**config.mk**
```make
export PLATFORM = asap7
export DESIGN_NAME = cpu_sequencer
export DESIGN_NICKNAME = d
export VERILOG_FILES = /design/src/rtl/cpu_ctrl_pkg.sv /design/src/rtl/bus_watchdog.sv /design/src/rtl/cpu_sequencer.sv
export SDC_FILE = /design/constraint.sdc
export NUM_CORES = 1
export LEC_CHECK = 0
export BUFFER_PORTS_ARGS = -buffer_cell BUFx4_ASAP7_75t_R
export CAP_MARGIN = 20
export CORE_ASPECT_RATIO = 2
export CORE_MARGIN = 0.5
export CORE_UTILIZATION = 35
export CORNER = TC
export CTS_BUF_LIST = BUFx4_ASAP7_75t_R BUFx8_ASAP7_75t_R
export CTS_CLUSTER_SIZE = 30
export DETAILED_ROUTE_END_ITERATION = 7
export GPL_TIMING_DRIVEN = 1
export PLACE_DENSITY = 0.67
export SKIP_CTS_REPAIR_TIMING = 1
export SYNTH_ARGS = -nofsm -noshare
export SYNTH_HDL_FRONTEND = slang
export SYNTH_SLANG_ARGS = --single-unit
export TNS_END_PERCENT = 1
```
**constraint.sdc**
```tcl
# times in ps, capacitances in fF
create_clock -name i_clk -period 335 [get_ports i_clk]
set_clock_uncertainty 15 [all_clocks]
set_input_delay 50.25 -clock i_clk [delete_from_list [all_inputs] [get_ports i_clk]]
set_output_delay 50.25 -clock i_clk [all_outputs]
set_load 1 [all_outputs]
```
**src/rtl/cpu_ctrl_pkg.sv**
```systemverilog
// Shared state encoding and default parameters for the CPU sequencer.
package cpu_ctrl_pkg;

  localparam logic [2:0] ST_FETCH   = 3'd0;
  localparam logic [2:0] ST_EXECUTE = 3'd1;
  localparam logic [2:0] ST_MTRAP   = 3'd2;
  localparam logic [2:0] ST_STRAP   = 3'd3;
  localparam logic [2:0] ST_FAULT   = 3'd4;

  typedef enum logic [2:0] {
    S_FETCH   = ST_FETCH,
    S_EXECUTE = ST_EXECUTE,
    S_MTRAP   = ST_MTRAP,
    S_STRAP   = ST_STRAP,
    S_FAULT   = ST_FAULT
  } state_e;

  localparam int unsigned OPC_W_DEF   = 32;
  localparam int unsigned LS_LO_DEF   = 27;
  localparam int unsigned LS_HI_DEF   = 34;
  localparam int unsigned DR_LO_DEF   = 14;
  localparam int unsigned DR_HI_DEF   = 17;
  localparam int unsigned TMO_W_DEF   = 8;
  localparam int unsigned TMO_MAX_DEF = 200;

endpackage

```
**src/rtl/bus_watchdog.sv**
```systemverilog
// Saturating bus-wait counter; flags expiry when an increment is due at the last count.
module bus_watchdog
  import cpu_ctrl_pkg::*;
#(
  parameter int unsigned TMO_W   = TMO_W_DEF,
  parameter int unsigned TMO_MAX = TMO_MAX_DEF
) (
  input  logic i_clk,
  input  logic i_rst,
  input  logic i_clr,
  input  logic i_en,
  output logic o_expire_c
);

  localparam logic [TMO_W-1:0] CNT_LAST = TMO_W'(TMO_MAX - 1);

  logic [TMO_W-1:0] cnt_q;
  logic [TMO_W-1:0] cnt_d;

  always_comb begin
    cnt_d = cnt_q;
    if (i_clr) begin
      cnt_d = '0;
    end else if (i_en && (cnt_q != CNT_LAST)) begin
      cnt_d = cnt_q + TMO_W'(1);
    end
  end

  always_ff @(posedge i_clk) begin
    if (i_rst) begin
      cnt_q <= '0;
    end else begin
      cnt_q <= cnt_d;
    end
  end

  // Expiry depends only on the enable and the stored count, never on the clear.
  assign o_expire_c = i_en && (cnt_q == CNT_LAST);

endmodule

```
**src/rtl/cpu_sequencer.sv**
```systemverilog
// Fetch/execute sequencer with long-latency holds, boundary interrupts and a bus watchdog.
module cpu_sequencer
  import cpu_ctrl_pkg::*;
#(
  parameter int unsigned OPC_W   = OPC_W_DEF,
  parameter int unsigned LS_LO   = LS_LO_DEF,
  parameter int unsigned LS_HI   = LS_HI_DEF,
  parameter int unsigned DR_LO   = DR_LO_DEF,
  parameter int unsigned DR_HI   = DR_HI_DEF,
  parameter int unsigned TMO_W   = TMO_W_DEF,
  parameter int unsigned TMO_MAX = TMO_MAX_DEF
) (
  input  logic             i_clk,
  input  logic             i_rst,
  input  logic             i_bus_DV,
  input  logic [OPC_W-1:0] i_instruction,
  input  logic             i_div_rem_finnished,
  input  logic             i_m_interrupt,
  input  logic             i_s_interrupt,
  input  logic             i_m_ie,
  input  logic             i_s_ie,
  input  logic             i_interrupt_finnished,
  input  logic             i_fault_clear,
  output logic             o_load_PC,
  output logic             o_start_fetch,
  output logic [2:0]       o_state,
  output logic             o_irq_ack_m,
  output logic             o_irq_ack_s,
  output logic             o_bus_timeout
);

  state_e state_q, state_d;
  logic   start_fetch_q, start_fetch_d;
  logic   ack_m_q, ack_m_d;
  logic   ack_s_q, ack_s_d;
  logic   timeout_q, timeout_d;

  logic is_ls_c, is_dr_c, done_c, wait_c, wd_clr_c, wd_expire_c;

  // Div/rem wins when an index falls in both ranges.
  assign is_dr_c = (i_instruction >= OPC_W'(DR_LO)) && (i_instruction <= OPC_W'(DR_HI));
  assign is_ls_c = (i_instruction >= OPC_W'(LS_LO)) && (i_instruction <= OPC_W'(LS_HI)) && !is_dr_c;

  always_comb begin
    done_c = 1'b0;
    if (state_q == S_EXECUTE) begin
      if (is_dr_c)      done_c = i_div_rem_finnished;
      else if (is_ls_c) done_c = i_bus_DV;
      else              done_c = 1'b1;
    end
  end

  assign wait_c = !i_bus_DV &&
                  ((state_q == S_FETCH) || ((state_q == S_EXECUTE) && is_ls_c));

  assign wd_clr_c = i_bus_DV || (state_d != state_q);

  bus_watchdog #(
    .TMO_W   (TMO_W),
    .TMO_MAX (TMO_MAX)
  ) u_bus_watchdog (
    .i_clk      (i_clk),
    .i_rst      (i_rst),
    .i_clr      (wd_clr_c),
    .i_en       (wait_c),
    .o_expire_c (wd_expire_c)
  );

  always_comb begin
    state_d       = state_q;
    start_fetch_d = 1'b0;
    ack_m_d       = 1'b0;
    ack_s_d       = 1'b0;
    timeout_d     = 1'b0;
    case (state_q)
      S_FETCH: begin
        if (i_bus_DV) begin
          state_d = S_EXECUTE;
        end else if (wd_expire_c) begin
          state_d   = S_FAULT;
          timeout_d = 1'b1;
        end
      end
      S_EXECUTE: begin
        // Interrupts are only taken once the current instruction has completed.
        if (done_c) begin
          if (i_m_interrupt && i_m_ie) begin
            state_d = S_MTRAP;
            ack_m_d = 1'b1;
          end else if (i_s_interrupt && i_s_ie) begin
            state_d = S_STRAP;
            ack_s_d = 1'b1;
          end else begin
            state_d       = S_FETCH;
            start_fetch_d = 1'b1;
          end
        end else if (wd_expire_c) begin
          state_d   = S_FAULT;
          timeout_d = 1'b1;
        end
      end
      S_MTRAP, S_STRAP: begin
        if (i_interrupt_finnished) begin
          state_d       = S_FETCH;
          start_fetch_d = 1'b1;
        end
      end
      S_FAULT: begin
        if (i_fault_clear) begin
          state_d       = S_FETCH;
          start_fetch_d = 1'b1;
        end
      end
      default: begin
        state_d = S_FETCH;
      end
    endcase
  end

  always_ff @(posedge i_clk) begin
    if (i_rst) begin
      state_q       <= S_FETCH;
      start_fetch_q <= 1'b0;
      ack_m_q       <= 1'b0;
      ack_s_q       <= 1'b0;
      timeout_q     <= 1'b0;
    end else begin
      state_q       <= state_d;
      start_fetch_q <= start_fetch_d;
      ack_m_q       <= ack_m_d;
      ack_s_q       <= ack_s_d;
      timeout_q     <= timeout_d;
    end
  end

  assign o_load_PC     = done_c;
  assign o_start_fetch = start_fetch_q;
  assign o_state       = 3'(state_q);
  assign o_irq_ack_m   = ack_m_q;
  assign o_irq_ack_s   = ack_s_q;
  assign o_bus_timeout = timeout_q;

endmodule

```
==> results.toml, run 1 <==
[logic_synthesis]
netlist_area_sq_um = 15.8
synthDominantAreaCellType = "DFFHQNx1_ASAP7_75t_R"
post_synth_num_cell_types = 29
dominantRegCellSynth = "DFFHQNx1_ASAP7_75t_R"
synth_area_per_cell_sq_um = 0.121
synth-seq-cells = 15
synth.most_common_cell = "INVx1_ASAP7_75t_R"
adder_cell_area_share_of_the_yosys_netlist_pct = 0
synth-seq-area-share_pct = 27.6
synth_top_cells_by_count = "INVx1_ASAP7_75t_R (16), DFFHQNx1_ASAP7_75t_R (15), OR3x1_ASAP7_75t_R (11)"
synth-compound-area-share_pct = 25.0
synth_comb_area_leader = "simple AND/OR/NAND/NOR gates"
yosys.area_share.xor_xnor_pct = 1.01
synth_nets = 173
post_synth_and_or_nand_nor_area_fraction_pct = 39.0
async_s_r_ff_share_synth_pct = 0
synthesis.yosys.warnings = 1
synth_top_cell_area_share_pct = 27.6
syn_inst = 131
biggest_area_contributors_in_the_synthesized_netlist = "DFFHQNx1_ASAP7_75t_R (28%), OR3x1_ASAP7_75t_R (6.1%), OR4x1_ASAP7_75t_R (5.8%)"

[sta]
fin_crit_sh_pct = 98.4
max_freq_ghz = 3.03
slew-limit-headroom_pct = 81.9
slew_violations = 0
timing.final.ws_setup_ps = 5.20
hold_viol = 0
tightestPinTransition_ps = 57.9
min_period_ps = 330
final-setup-viol-count = 0

[finish]
multiInputGateArea_sq_um = 10.3
fillers = 270
final_cell_count_no_fill = 277
area.growth.synth_to_final_pct = 60.7
drive_gt1_share_pct = 51.7
num_antenna_cells = 0
nets = 250
register_area_sq_um = 4.37

[critical_path]
critical_path_buf_inv_count = 3
reg2regPathDepth = 6
cp_data_required_time_ps = 270
critical_path.slowest_cell = "OR4x2_ASAP7_75t_R"
r2r_setup_slk_ps = 13
cp_common_cell = "OR4x1_ASAP7_75t_R"
r2r_start = "u_bus_watchdog.cnt_q[0]$_SDFFE_PP0P_"
cp.arrival_ps = 265
critical_path.top_delay_family = "simple AND/OR/NAND/NOR gates"
crit-reg2reg-capture = "u_bus_watchdog.cnt_q[5]$_SDFFE_PP0P_"
classification_of_the_worst_setup_path = "input pin to output pin"
crit_chain = "BUFx4 > OR4x1 > OR4x1 > OR4x2 > NAND3x1 > INVx1 > BUFx4f"
worst-path-max-fanout = 3
timing.critical_path.slowest_cell_delay_ps = 49
setup.worst_path.end_class = "output pin"
critical_path.startpoint_type = "input pin"

[clock_network]
cts-root-buf = "BUFx4_ASAP7_75t_R"
cts-buffers-inserted = 3
worst_setup_hold_path_clk_slew_ps = 21
cts-root-to-sink-buffers = 2
insertion_delay_ps = 51
cts_tree = "done"
cts.sinks = 15
cts-htree-levels = 1

[route]
drt_pre_antenna_iters = 3
drc = 0
antenna_left = 0
detail_route.wl_per_cell_um = 1.28
route.detailed.vias_per_inst = 5.37
vias = 1487
drt_iter0_markers = 25
routed_wire_length_um = 355

[global_route]
gr-usage-all-layers_pct = 7.30
grt_pass1_vias = 1587
grt-ovfl-total = 0
grt_first_pass_wirelength_um = 592
grt_max_degree = 11

[placement]
hpwl_um = 303
post-place-ws_ps = -49.4
gpl.final_weighted_congestion = 0.514
placedCellCount = 266
buffer_ports.inserted = 49

[die]
floorplan.initialDensity_pct = 35.6
die_outline_area_sq_um = 60.4
core.rowCount = 35
chipWidth_um = 5.75
die_h_um = 10.5
pin_count = 50
total_core_area_sq_um = 44.4

[power_and_ir_drop]
power_leakage_nw = 24.8
combinational_power_share_pct = 28.9
power.total_w = 0.000125
power.share.switching_pct = 25.5
power.share.clock_pct = 27.7
seq_power_share_pct = 43.5
total_switching_power_w = 0.0000320
power-per-cell-area_nw_per_um2 = 4930
internal-power_w = 0.0000933
power.ir.vdd_worst_mv = 2.50

[run_status]
outcome = "finished clean"

[hold_path]
hold_depth = 2
hold_path.class = "input pin to flop"
hp-start = "i_rst"
destination_of_the_worst_hold_path = "o_bus_timeout$_SDFF_PP0_"

[job]
max-cap-violations = 0
## worst register-to-register path, stage delays in order, from the launching register on
cell and delay [ps]:
DFFHQNx1_ASAP7_75t_R 56, OR3x1_ASAP7_75t_R 37, OR5x1_ASAP7_75t_R 52, OR2x2_ASAP7_75t_R 32, AO221x1_ASAP7_75t_R 33, AO221x2_ASAP7_75t_R 47, OA211x2_ASAP7_75t_R 44
## cell usage in the layout, fill, tap and decap left out, types with 4 or more instances in the layout
| cell | count |
|---|---|
| AND2x2_ASAP7_75t_R | 6 |
| AND3x1_ASAP7_75t_R | 6 |
| AND4x2_ASAP7_75t_R | 6 |
| AO21x1_ASAP7_75t_R | 8 |
| BUFx3_ASAP7_75t_R | 27 |
| BUFx4_ASAP7_75t_R | 42 |
| BUFx4f_ASAP7_75t_R | 10 |
| DFFHQNx1_ASAP7_75t_R | 15 |
| INVx1_ASAP7_75t_R | 16 |
| NAND2x1_ASAP7_75t_R | 6 |
| NOR2x1_ASAP7_75t_R | 4 |
| OAI21x1_ASAP7_75t_R | 5 |
| OR3x1_ASAP7_75t_R | 11 |
| OR4x1_ASAP7_75t_R | 9 |
| OR5x1_ASAP7_75t_R | 6 |
## layer usage
| metal | GRT usage [%] | routed length (um) |
|---|---|---|
| M7 | 0 | 0 |
| M6 | 0 | 0 |
| M5 | 2.14 | 10 |
| M4 | 2.49 | 23 |
| M3 | 16.4 | 191 |
| M2 | 14.0 | 130 |
## registers in the layout, indices dropped and copies added (netlist names)
name,count
o_irq_ack_s,1
o_irq_ack_m,1
u_bus_watchdog.cnt_q,8
o_start_fetch,1
o_bus_timeout,1
o_state,3
## worst max path at each step
stage | startpoint | to | slack [ps] | cells after the start
after global placement | i_instruction[8] | u_bus_watchdog.cnt_q[5]$_SDFFE_PP0P_ | -47 | 7
final | i_instruction[23] | o_load_PC | 5 | 7
after detailed placement | i_instruction[8] | u_bus_watchdog.cnt_q[5]$_SDFFE_PP0P_ | -49 | 7
after CTS | i_instruction[8] | o_load_PC | -24 | 7
after global routing | i_instruction[23] | o_load_PC | -0.5 | 7
after floorplan | u_bus_watchdog.cnt_q[0]$_SDFFE_PP0P_ | u_bus_watchdog.cnt_q[5]$_SDFFE_PP0P_ | -17 | 8
## cell type report
cell class | count | area share [%]
inverter | 16 | 2.75
clock inverter | 1 | 0.229
clock buffer | 3 | 1.20
timing repair buffer | 77 | 30.1
sequential | 15 | 17.2
tap | 70 | 8.03
multi-input combinational | 95 | 40.5
## cells by family after synthesis
| family | after synthesis |
|---|---|
| compound gates | 32 |
| xor+xnor | 1 |
| flops | 15 |
| simple gates | 62 |
| buf+inv | 21 |
## stage by stage
stage               util (%)  cell area, sq um  hold WS, ps  setup TNS, ps
global placement        54.7              24.3         54.9           -376
floorplan                  -              15.9         30.9          -65.6
global route            57.3              25.4         3.01         -0.509
CTS                     55.5              24.7         3.00          -27.5
detailed placement      54.7              24.3         55.4           -399
finish                  57.3              25.4         3.19              0
## power groups by stage
stage                     logic [W]  clock network, W  registers, W
after floorplan           0.0000155                 0     0.0000571
after global placement    0.0000353                 0     0.0000566
after detailed placement  0.0000356                 0     0.0000566
after CTS                 0.0000356         0.0000349     0.0000545
after global routing      0.0000376         0.0000363     0.0000545
final                     0.0000362         0.0000347     0.0000545
(Power assumes the default switching activity.)
==> run 2: changes to the inputs <==
Settings changed: ABC_AREA set to 1, CORE_UTILIZATION 35 to 48, PLACE_DENSITY 0.67 to 0.82.
==> results.toml, run 2 <==
[run_status]
outcome = "finished clean"

[clock_network]
worst_setup_hold_path_clk_slew_ps = 19
cts-root-to-sink-buffers = 2
insertion_delay_ps = 50
cts_tree = "done"
cts-root-buf = "BUFx4_ASAP7_75t_R"
cts-buffers-inserted = 3
cts.sinks = 15
cts-htree-levels = 1

[logic_synthesis]
synth_area_per_cell_sq_um = 0.112
synth_top_cell_area_share_pct = 21.6
synthDominantAreaCellType = "DFFHQNx1_ASAP7_75t_R"
post_synth_num_cell_types = 27
synth.most_common_cell = "NOR2x1_ASAP7_75t_R"
synth_nets = 223
dominantRegCellSynth = "DFFHQNx1_ASAP7_75t_R"
syn_inst = 181
synth_top_cells_by_count = "NOR2x1_ASAP7_75t_R (35), INVx1_ASAP7_75t_R (28), NAND2x1_ASAP7_75t_R (25)"
async_s_r_ff_share_synth_pct = 0
synth-seq-cells = 15
netlist_area_sq_um = 20.2
synth-seq-area-share_pct = 21.6
synthesis.yosys.warnings = 1
biggest_area_contributors_in_the_synthesized_netlist = "DFFHQNx1_ASAP7_75t_R (22%), NOR2x1_ASAP7_75t_R (15%), NAND2x1_ASAP7_75t_R (11%)"

[global_route]
grt_pass1_vias = 1747
gr-usage-all-layers_pct = 9.23
grt_first_pass_wirelength_um = 638
grt_max_degree = 10
grt-ovfl-total = 0

[die]
pin_count = 50
core.rowCount = 33
total_core_area_sq_um = 40.4
chipWidth_um = 5.59
floorplan.initialDensity_pct = 50.1
die_h_um = 10.2
die_outline_area_sq_um = 56.9

[route]
drc = 0
routed_wire_length_um = 356
route.detailed.vias_per_inst = 4.88
detail_route.wl_per_cell_um = 1.11
antenna_left = 0
vias = 1568
drt_iter0_markers = 38
drt_pre_antenna_iters = 3

[critical_path]
r2r_setup_slk_ps = 18
cp.arrival_ps = 256
critical_path.startpoint_type = "input pin"
setup.worst_path.end_class = "output pin"
classification_of_the_worst_setup_path = "input pin to output pin"
worst-path-max-fanout = 4
cp_data_required_time_ps = 270

[sta]
max_freq_ghz = 3.11
tightestPinTransition_ps = 85.4
min_period_ps = 322
final-setup-viol-count = 0
grt_setup_unrepaired = "no"
slew_violations = 0
timing.final.ws_setup_ps = 13.4
hold_viol = 0
slew-limit-headroom_pct = 73.3
fin_crit_sh_pct = 96.0

[power_and_ir_drop]
power-per-cell-area_nw_per_um2 = 4440
power.share.clock_pct = 25.4
seq_power_share_pct = 41.0
total_switching_power_w = 0.0000395
power_leakage_nw = 27.9
combinational_power_share_pct = 33.6
power.total_w = 0.000134
power.ir.vdd_worst_mv = 2.74
internal-power_w = 0.0000945
power.share.switching_pct = 29.5

[finish]
registers.top_by_ff_count = "u_bus_watchdog.cnt_q"
mostFrequentLayoutCell = "BUFx4_ASAP7_75t_R"
area.growth.synth_to_final_pct = 49.1
layout.cells.most_common_list = "BUFx4_ASAP7_75t_R (52), INVx1_ASAP7_75t_R (28), NOR2x2_ASAP7_75t_R (24), NAND2x1_ASAP7_75t_R (24), NOR2x1_ASAP7_75t_R (24)"
nets = 298
largest_register_ff_count = 8
fillers = 242
multiInputGateArea_sq_um = 15.1
drive_gt1_share_pct = 49.0
num_antenna_cells = 0
register_area_sq_um = 4.37
final_core_util_pct = 74.7

[placement]
hpwl_um = 345
post-place-ws_ps = -26.4
gpl.final_weighted_congestion = 0.506
buffer_ports.inserted = 49

[job]
max-cap-violations = 0

[hold_path]
hold_path.class = "input pin to flop"
==> run 2: cell types whose count changed after synthesis, moves of 4 or more <==
cell and change:
NAND2x2_ASAP7_75t_R +6, AND4x2_ASAP7_75t_R -6, OR3x1_ASAP7_75t_R -9, AO21x1_ASAP7_75t_R -6, AOI21x1_ASAP7_75t_R +7, OR5x1_ASAP7_75t_R -6, XOR2x2_ASAP7_75t_R +4, INVx1_ASAP7_75t_R +12
NOR2x1_ASAP7_75t_R +31, NOR2x2_ASAP7_75t_R +13, NAND2x1_ASAP7_75t_R +19, OR4x1_ASAP7_75t_R -8
==> run 2: path summary, 6_finish.rpt <==
check / start / endpoint / depth (start not counted)
max reg2reg: u_bus_watchdog.cnt_q[1]$_SDFFE_PP0P_ / u_bus_watchdog.cnt_q[2]$_SDFFE_PP0P_ / 8
min reg2reg: u_bus_watchdog.cnt_q[2]$_SDFFE_PP0P_ / u_bus_watchdog.cnt_q[3]$_SDFFE_PP0P_ / 3
min: i_rst / o_state[0]$_SDFF_PP0_ / 2
max: i_instruction[21] / o_load_PC / 11
==> run 2: metrics by stage <==
step / hold slack, ps / instances / area (sq um) / TNS (ps)
5_1_grt: 2.27 / 321 / 30.2 / 0
3_3_place_gp: 59.0 / 315 / 29.6 / -177
2_1_floorplan: 30.0 / 181 / 21.0 / -4.90
4_1_cts: 3.09 / 319 / 29.9 / -3.25
6_report: 3.69 / 321 / 30.2 / 0
3_5_place_dp: 58.7 / 315 / 29.6 / -204
==> run 2: layer usage <==
layer	track usage [%]	up-vias	wire length (um)
M1	-	707	-
M2	13.5	763	82
M3	22.7	61	223
M5	5.86	0	37
M4	1.45	37	12
M7	0	-	0
M6	0	0	0
==> run 2: cell families after synthesis <==
| kind of cell | Yosys count | synth area share (%) |
|---|---|---|
| AOI/OAI and AO/OA | 23 | 13.0 |
| xor gates and xnor gates | 5 | 3.96 |
| buffers and inverters | 32 | 7.49 |
| DFF | 15 | 21.6 |
| and+or+nand+nor | 106 | 53.9 |
==> run 2: critical path, stage by stage <==
cell	delay (ps)
BUFx4_ASAP7_75t_R	23
NOR2x2_ASAP7_75t_R	11
NAND2x1_ASAP7_75t_R	10
NOR2x1_ASAP7_75t_R	19
NAND2x2_ASAP7_75t_R	20
BUFx6f_ASAP7_75t_R	23
NOR3x1_ASAP7_75t_R	11
NOR2x1_ASAP7_75t_R	15
OAI21x1_ASAP7_75t_R	21
NOR2x2_ASAP7_75t_R	20
BUFx4_ASAP7_75t_R	30
==> run 2: area by class of cell <==
| type | instances | share of cell area, % |
|---|---|---|
| Timing Repair Buffer | 70 | 22.9 |
| Sequential cell | 15 | 14.5 |
| Clock inverter | 1 | 0.193 |
| Inverter | 32 | 5.02 |
| Multi-Input combinational cell | 134 | 50.0 |
| Tap cell | 66 | 6.38 |
| Clock buffer | 3 | 1.01 |
==> run 2: power groups by stage <==
stage | clock network [W] | registers (W) | logic [W]
2_1_floorplan | 0 | 0.0000570 | 0.0000220
3_3_place_gp | 0 | 0.0000570 | 0.0000446
3_5_place_dp | 0 | 0.0000570 | 0.0000450
4_1_cts | 0.0000344 | 0.0000550 | 0.0000450
5_1_grt | 0.0000360 | 0.0000549 | 0.0000471
6_report | 0.0000340 | 0.0000550 | 0.0000450
